==> src/rtl/ccsds123_ctrl_pkg.sv <==
// Shared state type, sizing helpers and counter width for the CCSDS-123 frame controller.
package ccsds123_ctrl_pkg;

    typedef enum logic [1:0] {
        StIdle,
        StFill,
        StWaitEnd
    } ctrl_state_e;

    localparam int unsigned PerfCntW = 32;

    function automatic int unsigned calc_beats(input int unsigned nx, input int unsigned ny,
                                               input int unsigned nz,
                                               input int unsigned pipelines);
        return (nx * ny * nz) / pipelines;
    endfunction

    function automatic logic [PerfCntW-1:0] sat_inc(input logic [PerfCntW-1:0] v,
                                                    input logic en);
        return (en && (v != '1)) ? v + 1'b1 : v;
    endfunction

endpackage

==> src/rtl/ccsds123_frame_ctrl_if.sv <==
// Host-sample stream, compressor-input beat stream and compressor-output taps.
interface ccsds123_frame_ctrl_if #(
    parameter int unsigned PIPELINES = 4,
    parameter int unsigned D         = 16
) ();
    logic [D-1:0]           s_tdata;
    logic                   s_tvalid;
    logic                   s_tready;
    logic [PIPELINES*D-1:0] m_tdata;
    logic                   m_tvalid;
    logic                   m_tready;
    logic                   m_tlast;
    logic                   mon_tvalid;
    logic                   mon_tlast;

    modport master (
        output s_tdata, s_tvalid, m_tready, mon_tvalid, mon_tlast,
        input  s_tready, m_tdata, m_tvalid, m_tlast
    );

    modport slave (
        input  s_tdata, s_tvalid, m_tready, mon_tvalid, mon_tlast,
        output s_tready, m_tdata, m_tvalid, m_tlast
    );
endinterface

==> src/rtl/ccsds123_lane_packer.sv <==
// Packs consecutive samples into a PIPELINES-wide beat and owns the m_* handshake.
module ccsds123_lane_packer
    import ccsds123_ctrl_pkg::*;
#(
    parameter int unsigned PIPELINES = 4,
    parameter int unsigned D         = 16
) (
    input  logic                   clk,
    input  logic                   rst,
    input  logic                   clear_i,
    input  logic                   fill_i,
    input  logic                   load_last_i,
    input  logic [D-1:0]           s_tdata_i,
    input  logic                   s_tvalid_i,
    output logic                   s_tready_o,
    output logic [PIPELINES*D-1:0] m_tdata_o,
    output logic                   m_tvalid_o,
    input  logic                   m_tready_i,
    output logic                   m_tlast_o,
    output logic                   beat_done_o
);
    localparam int unsigned LaneW = (PIPELINES > 1) ? $clog2(PIPELINES) : 1;
    localparam logic [LaneW-1:0] LastLane = LaneW'(PIPELINES - 1);

    logic [LaneW-1:0]       lane_q;
    logic [PIPELINES*D-1:0] data_q;
    logic                   valid_q;
    logic                   last_q;
    logic                   accept;

    // Lanes are only written while no beat is pending or the pending beat leaves this cycle,
    // so the beat register doubles as the assembly buffer without disturbing a stalled beat.
    assign s_tready_o  = fill_i && (!valid_q || m_tready_i);
    assign accept      = s_tready_o && s_tvalid_i;
    assign beat_done_o = valid_q && m_tready_i;
    assign m_tdata_o   = data_q;
    assign m_tvalid_o  = valid_q;
    assign m_tlast_o   = last_q;

    always_ff @(posedge clk) begin
        if (rst) begin
            lane_q  <= '0;
            data_q  <= '0;
            valid_q <= 1'b0;
            last_q  <= 1'b0;
        end else if (clear_i) begin
            lane_q  <= '0;
            valid_q <= 1'b0;
            last_q  <= 1'b0;
        end else begin
            if (beat_done_o) begin
                valid_q <= 1'b0;
                last_q  <= 1'b0;
            end
            if (accept) begin
                for (int k = 0; k < int'(PIPELINES); k++) begin
                    if (lane_q == LaneW'(k)) data_q[k*D +: D] <= s_tdata_i;
                end
                if (lane_q == LastLane) begin
                    lane_q  <= '0;
                    valid_q <= 1'b1;
                    last_q  <= load_last_i;
                end else begin
                    lane_q <= lane_q + 1'b1;
                end
            end
        end
    end
endmodule

==> src/rtl/ccsds123_frame_ctrl.sv <==
// Frame sequencer in front of ccsds123_top: counts one NX*NY*NZ image per frame and waits for
// the compressor's final word. Define CCSDS123_FRAME_CTRL_PERF_EN to add performance counters.
module ccsds123_frame_ctrl
    import ccsds123_ctrl_pkg::*;
#(
    parameter int unsigned PIPELINES = 4,
    parameter int unsigned D         = 16,
    parameter int unsigned NX        = 16,
    parameter int unsigned NY        = 16,
    parameter int unsigned NZ        = 8
) (
    input  logic                 clk,
    input  logic                 rst,
    input  logic                 start_i,
    input  logic                 abort_i,
    output logic                 busy_o,
    output logic                 done_o,
    output logic [15:0]          frame_count_o,
    ccsds123_frame_ctrl_if.slave bus
`ifdef CCSDS123_FRAME_CTRL_PERF_EN
    ,
    output logic [PerfCntW-1:0]  perf_stall_cycles_o,
    output logic [PerfCntW-1:0]  perf_total_cycles_o,
    output logic [PerfCntW-1:0]  perf_out_valid_cycles_o
`endif
);
    localparam int unsigned NumSamples = NX * NY * NZ;
    localparam int unsigned Beats      = calc_beats(NX, NY, NZ, PIPELINES);
    localparam int unsigned SampleW    = (NumSamples > 1) ? $clog2(NumSamples) : 1;
    localparam logic [SampleW-1:0] LastSample = SampleW'(NumSamples - 1);

    if (Beats * PIPELINES != NumSamples) begin : g_dim_check
        $error("NX*NY*NZ must be a multiple of PIPELINES");
    end

    ctrl_state_e            state_q;
    logic                   busy_q;
    logic                   done_q;
    logic [15:0]            frame_cnt_q;
    logic [SampleW-1:0]     sample_cnt_q;
    logic                   fill, clear, load_last, sample_accept, beat_done, end_seen;
    logic                   s_tready, m_tvalid, m_tlast;
    logic [PIPELINES*D-1:0] m_tdata;

    // Once the final beat is loaded no further samples belong to this frame.
    assign fill          = (state_q == StFill) && !m_tlast;
    assign clear         = abort_i || ((state_q == StIdle) && start_i);
    assign load_last     = (sample_cnt_q == LastSample);
    assign sample_accept = bus.s_tvalid && s_tready;
    assign end_seen      = bus.mon_tvalid && bus.mon_tlast;

    ccsds123_lane_packer #(
        .PIPELINES(PIPELINES),
        .D        (D)
    ) u_packer (
        .clk        (clk),
        .rst        (rst),
        .clear_i    (clear),
        .fill_i     (fill),
        .load_last_i(load_last),
        .s_tdata_i  (bus.s_tdata),
        .s_tvalid_i (bus.s_tvalid),
        .s_tready_o (s_tready),
        .m_tdata_o  (m_tdata),
        .m_tvalid_o (m_tvalid),
        .m_tready_i (bus.m_tready),
        .m_tlast_o  (m_tlast),
        .beat_done_o(beat_done)
    );

    assign bus.s_tready  = s_tready;
    assign bus.m_tdata   = m_tdata;
    assign bus.m_tvalid  = m_tvalid;
    assign bus.m_tlast   = m_tlast;
    assign busy_o        = busy_q;
    assign done_o        = done_q;
    assign frame_count_o = frame_cnt_q;

    always_ff @(posedge clk) begin
        if (rst) begin
            state_q      <= StIdle;
            busy_q       <= 1'b0;
            done_q       <= 1'b0;
            frame_cnt_q  <= '0;
            sample_cnt_q <= '0;
        end else begin
            done_q <= 1'b0;
            if (abort_i) begin
                state_q <= StIdle;
                busy_q  <= 1'b0;
            end else begin
                unique case (state_q)
                    StIdle: begin
                        if (start_i) begin
                            state_q      <= StFill;
                            busy_q       <= 1'b1;
                            sample_cnt_q <= '0;
                        end
                    end
                    StFill: begin
                        if (sample_accept && !load_last) sample_cnt_q <= sample_cnt_q + 1'b1;
                        if (beat_done && m_tlast) state_q <= StWaitEnd;
                    end
                    StWaitEnd: begin
                        if (end_seen) begin
                            state_q     <= StIdle;
                            busy_q      <= 1'b0;
                            done_q      <= 1'b1;
                            frame_cnt_q <= frame_cnt_q + 1'b1;
                        end
                    end
                    default: state_q <= StIdle;
                endcase
            end
        end
    end

`ifdef CCSDS123_FRAME_CTRL_PERF_EN
    logic [PerfCntW-1:0] stall_q, total_q, outv_q;

    always_ff @(posedge clk) begin
        if (rst || ((state_q == StIdle) && start_i && !abort_i)) begin
            stall_q <= '0;
            total_q <= '0;
            outv_q  <= '0;
        end else begin
            stall_q <= sat_inc(stall_q, (state_q == StFill) && bus.s_tvalid && !s_tready);
            total_q <= sat_inc(total_q, state_q != StIdle);
            outv_q  <= sat_inc(outv_q, bus.mon_tvalid && busy_q);
        end
    end

    assign perf_stall_cycles_o     = stall_q;
    assign perf_total_cycles_o     = total_q;
    assign perf_out_valid_cycles_o = outv_q;
`endif
endmodule

==> src/flat_wrapper.sv <==
// flat-port wrapper written by rule: the top's interface ports become plain ports
module ccsds123_frame_ctrl_flat import ccsds123_ctrl_pkg::*;
#(
    parameter int unsigned PIPELINES = 4,
    parameter int unsigned D         = 16,
    parameter int unsigned NX        = 16,
    parameter int unsigned NY        = 16,
    parameter int unsigned NZ        = 8
)
  (clk, rst, start_i, abort_i, busy_o, done_o, frame_count_o, bus_s_tdata, bus_s_tvalid, bus_m_tready, bus_mon_tvalid, bus_mon_tlast, bus_s_tready, bus_m_tdata, bus_m_tvalid, bus_m_tlast);
  ccsds123_frame_ctrl_if #(.PIPELINES(PIPELINES), .D(D)) bus_i ();
  input  logic clk;
  input  logic rst;
  input  logic start_i;
  input  logic abort_i;
  output logic busy_o;
  output logic done_o;
  output logic [15:0] frame_count_o;
  input wire logic [$bits(bus_i.s_tdata)-1:0] bus_s_tdata;
  input wire logic [$bits(bus_i.s_tvalid)-1:0] bus_s_tvalid;
  input wire logic [$bits(bus_i.m_tready)-1:0] bus_m_tready;
  input wire logic [$bits(bus_i.mon_tvalid)-1:0] bus_mon_tvalid;
  input wire logic [$bits(bus_i.mon_tlast)-1:0] bus_mon_tlast;
  output wire logic [$bits(bus_i.s_tready)-1:0] bus_s_tready;
  output wire logic [$bits(bus_i.m_tdata)-1:0] bus_m_tdata;
  output wire logic [$bits(bus_i.m_tvalid)-1:0] bus_m_tvalid;
  output wire logic [$bits(bus_i.m_tlast)-1:0] bus_m_tlast;
  assign bus_i.s_tdata = bus_s_tdata;
  assign bus_i.s_tvalid = bus_s_tvalid;
  assign bus_i.m_tready = bus_m_tready;
  assign bus_i.mon_tvalid = bus_mon_tvalid;
  assign bus_i.mon_tlast = bus_mon_tlast;
  assign bus_s_tready = bus_i.s_tready;
  assign bus_m_tdata = bus_i.m_tdata;
  assign bus_m_tvalid = bus_i.m_tvalid;
  assign bus_m_tlast = bus_i.m_tlast;
  ccsds123_frame_ctrl #(.PIPELINES(PIPELINES), .D(D), .NX(NX), .NY(NY), .NZ(NZ)) u_core (.clk(clk), .rst(rst), .start_i(start_i), .abort_i(abort_i), .busy_o(busy_o), .done_o(done_o), .frame_count_o(frame_count_o), .bus(bus_i));
endmodule
==> config.mk <==
export PLATFORM = ihp-sg13g2
export DESIGN_NAME = ccsds123_frame_ctrl_flat
export DESIGN_NICKNAME = d
export VERILOG_FILES = /design/src/rtl/ccsds123_ctrl_pkg.sv /design/src/rtl/ccsds123_frame_ctrl_if.sv /design/src/rtl/ccsds123_lane_packer.sv /design/src/rtl/ccsds123_frame_ctrl.sv /design/src/flat_wrapper.sv
export SDC_FILE = /design/constraint.sdc
export NUM_CORES = 1
export LEC_CHECK = 0
export ABC_CLOCK_PERIOD_IN_PS = 1830
export BUFFER_PORTS_ARGS = -buffer_cell sg13g2_buf_1
export CAP_MARGIN = 20
export CELL_PAD_IN_SITES_DETAIL_PLACEMENT = 1
export CELL_PAD_IN_SITES_GLOBAL_PLACEMENT = 2
export CORE_MARGIN = 24
export CORE_UTILIZATION = 40
export CTS_BUF_LIST = sg13g2_buf_2
export DETAILED_ROUTE_END_ITERATION = 7
export PLACE_DENSITY = 0.95
export SYNTH_ARGS = -nofsm -noshare
export SYNTH_HDL_FRONTEND = slang
export SYNTH_SLANG_ARGS = --single-unit
==> constraint.sdc <==
create_clock -name clk -period 1.83 [get_ports clk]
set_input_delay 0.366 -clock clk [delete_from_list [all_inputs] [get_ports clk]]
set_output_delay 0.366 -clock clk [all_outputs]
set_load 0.02 [all_outputs]
Yosys cells after proc, flatten, opt, wreduce, memory -nomap -nowiden
Cells that the tools add are included.
Operators by class
  $add $sub $neg: 3
  equality and inequality tests: 10
  reductions and logical operators: 28
  mux-type cells: 18
  bitwise gates (word level): 3
Operators by type and width (number)
  $mux 11: 2
  $pmux 11 s2: 1
  $reduce_and 3->1: 7
  $add 16x1->16 const B: 1
  $add 11x1->11 const B: 1
  $eq 11x11->1 const B: 1
  $mux 1: 9
  $logic_and 1x1->1: 8
  $mux 2: 4
  $eq 2x2->1 const B: 3
  $ne 2x2->1 const B: 3
  $pmux 2 s3: 1
  $eq 2x1->1 const B: 2
  $logic_not 2->1: 2
  $reduce_and 4->1: 1
  $reduce_bool 2->1: 2
  $reduce_or 2->1: 2
  $logic_not 1->1: 3
  $not 1->1: 3
  $reduce_or 3->1: 1
  $add 2x1->2 const B: 1
  $logic_or 1x1->1: 2
  $ne 2x1->1 const B: 1
  $pmux 1 s2: 1
Storage, ports and cells
  register bits after elaboration: 99
  word-level logic and storage cells: 74
  input bits: 24

Depth between registers and ports, before layout
Gate-level depths: netlist (run 1).
  depth after elaboration: 7
  depth in mapped cells: 8

Hierarchy
From an unflattened synthesis (run 1), not the netlist that was laid out.
Second synthesis, totals
  cell total of the unflattened synthesis: 446
  area, all modules: 8777.9 um2
By module, submodules not included
  ccsds123_lane_packer: area each 5715.4 um2, sequential area each 3331.2 um2, instances 1, cells an instance 258
  ccsds123_frame_ctrl: area each 3062.6 um2, sequential area each 1518.7 um2, instances 1, cells an instance 188

Worst setup path before layout (run 1)
OpenSTA, ideal clock, no wires.
  path kind: input -> register
  start point: input abort_i
  end point: register u_core.frame_cnt_q[9], in the netlist u_core.frame_count_o[9]
  stages: 6
  arrival time: 1.179 ns
  data required time: 1.708 ns
  path slack: 0.529 ns
  cell sequence: buf_2 nand2b_1 nor4_2 nand4_1 xor2_1 nor2_1
On the way
  longest elaborated chain between the ends: 2
RTL lines
  start, declared: line flat_wrapper.sv:15  | input logic abort_i;
  $not 1->1 (no line)
  $reduce_and 3->1 (no line)
  end signal, assigned: line ccsds123_frame_ctrl.sv:109  | frame_cnt_q <= frame_cnt_q + 1'b1;
  end, declared: line ccsds123_frame_ctrl.sv:39  | logic [15:0] frame_cnt_q;
Every way passes these cells.
A chain may end at the register's enable or synchronous reset.

Final worst setup path (run 1)
  start point: register u_core.state_q[1]
  end point: register u_core.u_packer.data_q[50], in the netlist u_core.u_packer.m_tdata_o[50]
On the way
  longest elaborated chain between the ends: 5
  elaborated cells on any way between the ends: 9
RTL lines
  start, declared: line ccsds123_frame_ctrl.sv:36  | ctrl_state_e state_q;
  start signal, assigned: line ccsds123_frame_ctrl.sv:81  | state_q <= StIdle;
  start signal, assigned: line ccsds123_frame_ctrl.sv:89  | state_q <= StIdle;
  start signal, assigned: line ccsds123_frame_ctrl.sv:95  | state_q <= StFill;
  $eq 2x1->1 or $logic_not 2->1 (tied branches): line ccsds123_frame_ctrl.sv:46, ccsds123_frame_ctrl.sv:47
  $logic_and 1x1->1, on equally long branches: line ccsds123_frame_ctrl.sv:46, ccsds123_frame_ctrl.sv:47
  $logic_and 1x1->1 or $logic_or 1x1->1 (tied branches): line ccsds123_lane_packer.sv:33, ccsds123_frame_ctrl.sv:47
  $logic_and 1x1->1 or $not 1->1 (tied branches)
  $reduce_and 3->1 (no line) *
  end signal, assigned by index: line ccsds123_lane_packer.sv:57  | if (lane_q == LaneW'(k)) data_q[k*D +: D] <= s_tdata_i;
  end, declared: line ccsds123_lane_packer.sv:26  | logic [PIPELINES*D-1:0] data_q;
Mark *: on every way between the ends. The rest lies on a longest branch, timed or not.

==> results_dict.tcl, run 1 <==
set metrics [dict create \
    row_count 38 \
    yosys.area.top_type "dfrbpq_1" \
    layout.cells.non_filler 724 \
    detailedRoute.firstIterationViolations 153 \
    rsz0062_at_grt "false" \
    ys_warn_count 1 \
    io_pins 109 \
    layout_commonest_cell "buf_1" \
    ys_seq_area_frac 0.563 \
    firstDrtPassIters 4 \
    power.total_mw 3.70 \
    regToRegStartpoint "u_core.state_q[1]" \
    fmaxAchievable_mhz 612 \
    ys_types 33 \
    grt_pass1_wl_um 30200 \
    cts_root_buf "buf_2" \
    routed_wl_um 19300 \
    start_util 0.409 \
    relSlewSlack 0.818 \
    worst_pin_slew_ns 0.457 \
    hold_viol_final 0 \
    leakagePower_nw 629 \
    fp.dieW_um 195 \
    numCtsBuffers 17 \
    multiInputGateArea_um2 3320 \
    cts_tree "done" \
    insertion_delay_ns 0.36 \
    min_period_ns 1.63 \
    avgViaCountPerCell 5.16 \
    overflow 0 \
    drv_fanout 1 \
    track_usage 0.0695 \
    worstPathCellList "nand2b_2, nor4_2, and4_1, buf_1, nand2_1, a21oi_1" \
    period_share 0.893 \
    io_buffers 108 \
    first_global_vias 4094 \
    setup_viol 0 \
    clkTransAtPathRegs_ns 0.08 \
    core_um2 21000 \
    netlist_top_cells_area "dfrbpq_1, nand2_1, a21oi_1, nand2_2, a21oi_2" \
    crit_path_top_delay_cell "nor4_2" \
    num-nets-final 737 \
    place_congestion 0.531 \
    peakVddDrop_v 0.00715 \
    drt_drc_violations_left 0 \
    placedCellCount 694 \
    worstPathRequired_ns 2.05 \
    insertedDiodeCount 0 \
    via_count 3737 \
    drv_slew 0 \
    fillers 1512 \
    synthCells 478 \
    finalSetupTns_ns 0 \
    ant_nets 0 \
    drv_cap 0 \
    htree_levels 4 \
    regArea_um2 4850 \
    drive_gt1_frac 0.113 \
    clock-sinks 99 \
    crit_fanout 8 \
    cts_resized 0 \
    yosysTopAreaCellShare 0.563 \
    crit_start "u_core.state_q[1]" \
    critPathLaunchType "flop" \
    path_buf_inv 1 \
    die_h_um 195 \
    dp_hpwl_um 15800 \
    syn2layout_area_growth_pct 19.1 \
    wl_per_cell_um 26.7 \
    syn_area_um2 8610 \
    min-delay-path-class "input pin to flop" \
    critPathKind "flop to flop" \
    postCtsSetupBuffers 0 \
    worstPathArrival_ns 1.85 \
    taps 0 \
    synth_seq_cells 99 \
    whs_ns 0.214 \
    hp-start "abort_i" \
    powerDensity_nw_per_um2 361 \
    violations "max-fanout violations" \
    skew_ns 0.0169 \
    outcome "finished, violations left" \
    worstSetupEndpointType "flop" \
    mostFrequentLayoutCells "buf_1, dfrbpq_1, tiehi" \
    cpPeakStageDelay_ns 0.37 \
    synth_area_per_cell_um2 18.0 \
    postCtsHoldBufs 0 \
    antenna_found_initial 0 \
    cp_top_family "simple AND/OR/NAND/NOR gates" \
    die_area_um2 37900 \
    synth-main-ff-cell "dfrbpq_1" \
    grt_max_degree 17 \
    cts_buffer_depth 2 \
]
cell families after synthesis:
family / count (synthesis) / synth area share
multiplexers: 1 / 0.00211
AO/OA/AOI/OAI: 79 / 0.0963
buffers and inverters: 34 / 0.0502
AND/OR/NAND/NOR: 239 / 0.245
other: 1 / 0.000843
XOR/XNOR: 25 / 0.0422
flip-flops: 99 / 0.563
routing by layer:
metal | track usage | wire [um] | part of all wire | vias to the layer above
Metal1 | - | - | - | 2035
Metal2 | 0.187 | 11400 | 0.59 | 1671
Metal3 | 0.100 | 7760 | 0.40 | 31
Metal4 | 0 | 167 | 0.0086 | 0
Metal5 | 0 | 0 | 0 | -
state kept, by name, indices dropped and copies added, names as in the netlist:
register	count
u_core.u_packer.m_tlast_o	1
u_core.state_q	2
u_core.u_packer.lane_q	2
u_core.frame_count_o	16
u_core.u_packer.m_tvalid_o	1
u_core.done_o	1
u_core.u_packer.m_tdata_o	64
u_core.busy_o	1
u_core.sample_cnt_q	11
where the power goes:
group          switching, mW  internal (mW)
logic                 0.0930         0.0269
clock network          0.477          0.204
registers            0.00320           2.90
total                  0.573           3.13
layout make-up:
cell class | instances | share of cell area
inverters | 5 | 0.00266
flip-flops and latches | 99 | 0.473
clock inverters | 13 | 0.00691
tie cells | 99 | 0.0701
repair buffers | 147 | 0.108
clock buffers | 17 | 0.0150
multi-input cells | 344 | 0.324
cell usage after synthesis, drive strengths merged, types with 6 or more instances:
master	instances
nand2	125
dfrbpq	99
a21oi	73
nor2	33
buf	29
nand2b	23
xor2	18
nand3	14
nand4	9
nor3	8
xnor2	7
nor2b	6
nor4	6
per-stage QoR:
| stage | cell area (um2) | worst slack, ns | util |
|---|---|---|---|
| after floorplan | 9320 | 0.529 | - |
| after global placement | 10000 | 0.230 | 0.477 |
| after detailed placement | 10000 | 0.0876 | 0.477 |
| after CTS | 10200 | 0.191 | 0.487 |
| after global routing | 10200 | 0.0344 | 0.487 |
| final | 10200 | 0.196 | 0.487 |
worst paths after layout:
path                                                 endpoint  slack [ns]  cells past startpoint
worst max-delay path            u_core.u_packer.m_tdata_o[50]        0.20                      6
worst min-delay path                            u_core.busy_o        0.21                      2
worst max register to register  u_core.u_packer.m_tdata_o[50]        0.20                      6
worst min register to register        u_core.sample_cnt_q[10]        0.30                      2
Note: power is estimated with default switching activity, not from simulation.
==> run 2, diff against run 1 <==
- SYNTH_HIERARCHICAL: unset -> 1
==> run 2 against run 1 <==
  * The run still ends with max-fanout violations unresolved
  * Die area up 1.5%
  * Worst hold slack worse by 0.039 ns
  * Combinational power increased by 12%
  * Via count shrank 1.8%
  * Power up 0.41%
  * Cell count down 3.9%
  * Sequential power is essentially flat
  * Non-clock buffer count down 1
  * Maximum frequency increased by 4.9%
  * Synthesized area is 2.0% higher
  * First-iteration DRC count rose by 16%
  * Critical endpoint is now bus_s_tready
==> results_dict.tcl, run 2 <==
set metrics [dict create \
    outcome "finished, violations left" \
    violations "max-fanout violations" \
    insertedDiodeCount 0 \
    grt_max_degree 17 \
    postCtsHoldBufs 0 \
    critPathKind "flop to primary output" \
    synth_seq_cells 99 \
    synth-main-ff-cell "dfrbpq_1" \
    postCtsSetupBuffers 0 \
    ys_seq_area_frac 0.553 \
    antenna_found_initial 0 \
    detailedRoute.firstIterationViolations 178 \
    finalSetupTns_ns 0 \
    insertion_delay_ns 0.37 \
    synth_area_per_cell_um2 19.7 \
    worst_pin_slew_ns 0.265 \
    cts_resized 0 \
    critPathLaunchType "flop" \
    ys_warn_count 5 \
    row_count 38 \
    place_congestion 0.568 \
    regToRegStartpoint "u_core/state_q[1]" \
    multiInputGateArea_um2 3620 \
    leakagePower_nw 636 \
    wl_per_cell_um 27.0 \
    drv_slew 0 \
    num-nets-final 709 \
    die_h_um 196 \
    fp.dieW_um 196 \
    powerDensity_nw_per_um2 352 \
    clkTransAtPathRegs_ns 0.09 \
    min_period_ns 1.56 \
    yosysTopAreaCellShare 0.553 \
    via_count 3668 \
    peakVddDrop_v 0.00216 \
    metal3WireLength_um 8260 \
    io_pins 109 \
    cts_buffer_depth 2 \
    regArea_um2 4850 \
    track_usage 0.0668 \
    hold_viol_final 0 \
    hp-start "abort_i" \
    routed_wl_um 18800 \
    yosys.area.top_type "dfrbpq_1" \
    fmaxAchievable_mhz 642 \
    core_um2 21200 \
    grt_pass1_wl_um 29300 \
    dp_hpwl_um 15300 \
    synthCells 446 \
    ant_nets 0 \
    drt_drc_violations_left 0 \
    syn_area_um2 8780 \
    first_global_vias 4169 \
    final_area_um2 10600 \
    netlist_top_cells_area "dfrbpq_1, mux2_1, nor2b_1, mux2_2, nor2_1" \
    mostFrequentLayoutCells "buf_1, dfrbpq_1, tiehi" \
    overflow 0 \
    worstPathRequired_ns 1.46 \
    drt-metal2-wl_um 10500 \
    numCtsBuffers 17 \
    cts_tree "done" \
    layout_commonest_cell "buf_1" \
    die_area_um2 38500 \
    cts_root_buf "buf_2" \
    fillers 1475 \
    worstPathArrival_ns 1.19 \
    avgViaCountPerCell 5.27 \
    syn2layout_area_growth_pct 20.4 \
    place_area_um2 10300 \
    synth_common_cells "dfrbpq_1, nor2b_1, mux2_1, nor2_1" \
    period_share 0.851 \
    layout.cells.non_filler 696 \
    rsz0062_at_grt "false" \
    clock-sinks 99 \
    yosysMostFrequentCell "dfrbpq_1" \
    metal4WireLength_um 58 \
    largest_reg_flops 64 \
    worstSetupEndpointType "primary output" \
    place_ws_ns 0.159 \
    final_core_util 0.498 \
    crit_fanout 8 \
    timing.final.ws_setup_ns 0.272 \
    setup_viol 0 \
    ys_types 35 \
    placedCellCount 666 \
    io_buffers 108 \
    crit_start "u_core/state_q[0]" \
    htree_levels 4 \
    drv_fanout 1 \
    min-delay-path-class "input pin to flop" \
    start_util 0.413 \
    drive_gt1_frac 0.0575 \
    firstDrtPassIters 4 \
    drv_cap 0 \
    taps 0 \
    skew_ns 0.0134 \
    relSlewSlack 0.895 \
]
==> run 2: cell type report <==
type	instances	share of cell area
sequential	99	0.459
multi-input combinational	312	0.343
timing repair buffer	146	0.104
tie	99	0.0680
clock buffer	17	0.0146
clock inverter	13	0.00670
inverter	10	0.00515
==> run 2: worst max-delay path, cell delays in order (launching register included) <==
cell and delay [ns]:
dfrbpq_1 0.29, nand2b_1 0.11, nor2_1 0.13, and2_1 0.16, buf_1 0.14
==> run 2: metal layers <==
| metal | up-vias | part of all wire | GRT usage |
|---|---|---|---|
| Metal1 | 1981 | - | - |
| Metal2 | 1667 | 0.56 | 0.171 |
| Metal3 | 20 | 0.44 | 0.104 |
| Metal4 | 0 | 0.0031 | 0 |
| Metal5 | - | 0 | 0 |
==> run 2: final timing paths <==
check / end / cells past startpoint / slack [ns]
setup reg to reg: u_core/u_packer/m_tdata_o[48] / 6 / 0.27
hold / removal: u_core/state_q[1] / 2 / 0.18
setup / recovery: bus_s_tready / 4 / 0.27
hold reg to reg: u_core/sample_cnt_q[9] / 1 / 0.34
==> run 2: per-stage QoR <==
| stage | power, mW | hold WS [ns] |
|---|---|---|
| finish | 3.71 | 0.175 |
| global route | 3.83 | 0.123 |
| detailed placement | 3.10 | 0.317 |
| CTS | 3.74 | 0.149 |
| global placement | 3.09 | 0.305 |
| floorplan | 3.05 | 0.295 |
==> run 2: kinds of logic after synthesis <==
group | count (synthesis) | share of synthesized area
DFF | 99 | 0.553
buffers and inverters | 33 | 0.0335
AOI/OAI and AO/OA | 32 | 0.0370
xor gates and xnor gates | 14 | 0.0232
other | 2 | 0.00165
and+or+nand+nor | 200 | 0.213
muxes | 66 | 0.139
==> run 2: power by group <==
group,switching (mW),internal (mW)
logic,0.0949,0.0402
registers,0.00326,2.89
clock network,0.478,0.204
total,0.577,3.14
==> run 3, diff against run 2 <==
- BUFFER_PORTS_ARGS: -buffer_cell sg13g2_buf_1 -> unset
- DONT_BUFFER_PORTS: unset -> 1
- PLACE_DENSITY: 0.95 -> 0.86
==> run 3 against run 2 <==
  * The run still ends with max-fanout violations unresolved
  * Via count fell by 12%
  * Register-to-register slack lost 0.05 ns
  * Global-route usage shrank 0.44 points
  * Core utilization shrank 4.4 points
  * Power decreased by 1.2%
  * Worst hold slack lost 0.12 ns
  * Maximum frequency down 3.1%
  * First-iteration DRC count shrank 31%
  * Non-clock buffer count down 125
  * Clock power increased by 0.6%
  * Cell area is 8.8% lower
==> results_dict.tcl, run 3 (synthesis results as in run 2) <==
set metrics [dict create \
    cts_buffer_depth 2 \
    worstPathArrival_ns 1.85 \
    peakVddDrop_v 0.00278 \
    firstDrtPassIters 4 \
    intPower_mw 3.12 \
    worst_pin_slew_ns 0.279 \
    layout.cells.non_filler 571 \
    worstPathCellList "nand2b_1, nor2_1, and2_1, nand2_1, or4_1, nor2_1, a22oi_1, o21ai_1" \
    min-delay-path-class "input pin to flop" \
    ant_nets 0 \
    clock-sinks 99 \
    largest_reg_flops 64 \
    cts_resized 0 \
    placedCellCount 540 \
    combPwrFrac 0.022 \
    reg2regPathDepth 8 \
    detailedRoute.firstIterationViolations 122 \
    clkTransAtPathRegs_ns 0.08 \
    crit_path_top_delay_cell "dfrbpq_1" \
    critPathKind "flop to flop" \
    avgViaCountPerCell 5.67 \
    hold_depth 1 \
    overflow 0 \
    leakagePower_nw 706 \
    fp.dieW_um 196 \
    drive_gt1_frac 0.0630 \
    period_share 0.878 \
    track_usage 0.0624 \
    insertedDiodeCount 0 \
    p_seq_frac 0.790 \
    whs_ns 0.0595 \
    cts_root_buf "buf_2" \
    numCtsBuffers 17 \
    finalSetupTns_ns 0 \
    crit_fanout 8 \
    worstPathRequired_ns 2.07 \
    place_congestion 0.571 \
    via_count 3235 \
    drt_drc_violations_left 0 \
    outcome "finished, violations left" \
    antenna_found_initial 0 \
    postCtsSetupBuffers 0 \
    insertion_delay_ns 0.37 \
    mostFrequentLayoutCells "dfrbpq_1, tiehi, nor2b_1" \
    die_h_um 196 \
    drv_cap 0 \
    core_um2 21200 \
    powerDensity_nw_per_um2 381 \
    hold_viol_final 0 \
    worstSetupEndpointType "flop" \
    grt_max_degree 114 \
    first_global_vias 3584 \
    io_pins 109 \
    regArea_um2 4850 \
    taps 0 \
    drv_slew 0 \
    drv_fanout 1 \
    dp_hpwl_um 13500 \
    htree_levels 4 \
    clkPwrFrac 0.187 \
    die_area_um2 38500 \
    switching_share 0.149 \
    row_count 38 \
    skew_ns 0.0102 \
    p_switching_mw 0.547 \
    grt_pass1_wl_um 26800 \
    fillers 1439 \
    final_core_util 0.454 \
    relSlewSlack 0.889 \
    start_util 0.413 \
    min_period_ns 1.61 \
    power.total_mw 3.67 \
    cts_tree "done" \
    critPathLaunchType "flop" \
    num-nets-final 584 \
    multiInputGateArea_um2 3620 \
    rsz0062_at_grt "false" \
    syn2layout_area_growth_pct 9.71 \
    fmaxAchievable_mhz 622 \
    routed_wl_um 17600 \
    io_buffers 0 \
    cpPeakStageDelay_ns 0.30 \
    setup_viol 0 \
    path_common_cell "nor2_1" \
    wl_per_cell_um 30.9 \
    violations "max-fanout violations" \
]
==> run 3: final cells by class <==
cell class              instances  share of cell area
tie cells                      99              0.0746
repair buffers                 21              0.0170
clock inverters                13             0.00735
clock buffers                  17              0.0160
flip-flops and latches         99               0.504
inverters                      10             0.00565
multi-input cells             312               0.376
==> run 3: what timing repair did <==
action	CTS	global route
hold endpoints to repair	0	2
hold buffers	0	1
endpoints found under the setup margin	0	0
==> run 3: per-stage QoR <==
stage	setup WS [ns]	area, um2
2_1_floorplan	0.346	9480
3_3_place_gp	0.162	9390
3_5_place_dp	0.168	9390
4_1_cts	0.210	9610
5_1_grt	0.0424	9630
6_report	0.223	9630
==> run 3: worst paths after layout <==
| check | startpoint | end | slack [ns] |
|---|---|---|---|
| setup / recovery | u_core/state_q[0] | u_core/sample_cnt_q[1] | 0.22 |
| hold / removal | rst | u_core/sample_cnt_q[2] | 0.06 |
| hold reg to reg | u_core/sample_cnt_q[5] | u_core/sample_cnt_q[5] | 0.33 |
| setup reg to reg | u_core/state_q[0] | u_core/sample_cnt_q[1] | 0.22 |
==> run 3: power groups by stage <==
stage                     Combinational, mW  Sequential, mW  Clock [mW]
final                                0.0818            2.90       0.687
after global routing                 0.0949            2.89       0.804
after CTS                            0.0776            2.89       0.726
after detailed placement             0.0773            2.97           0
after global placement               0.0756            2.97           0
after floorplan                      0.0798            2.97           0
==> run 3: per-layer routing <==
layer	global-route usage	vias to the layer above	wire length, um
Metal5	0	-	0
Metal4	0	0	43
Metal3	0.103	12	8230
Metal2	0.152	1496	9360
Metal1	-	1727	-
==> run 3: worst max-delay path: cells and delay by family (launching register included) <==
family,cells,cell delay (ns)
AO/OA/AOI/OAI,2,0.17
flip-flops,1,0.30
AND/OR/NAND/NOR,6,1.00
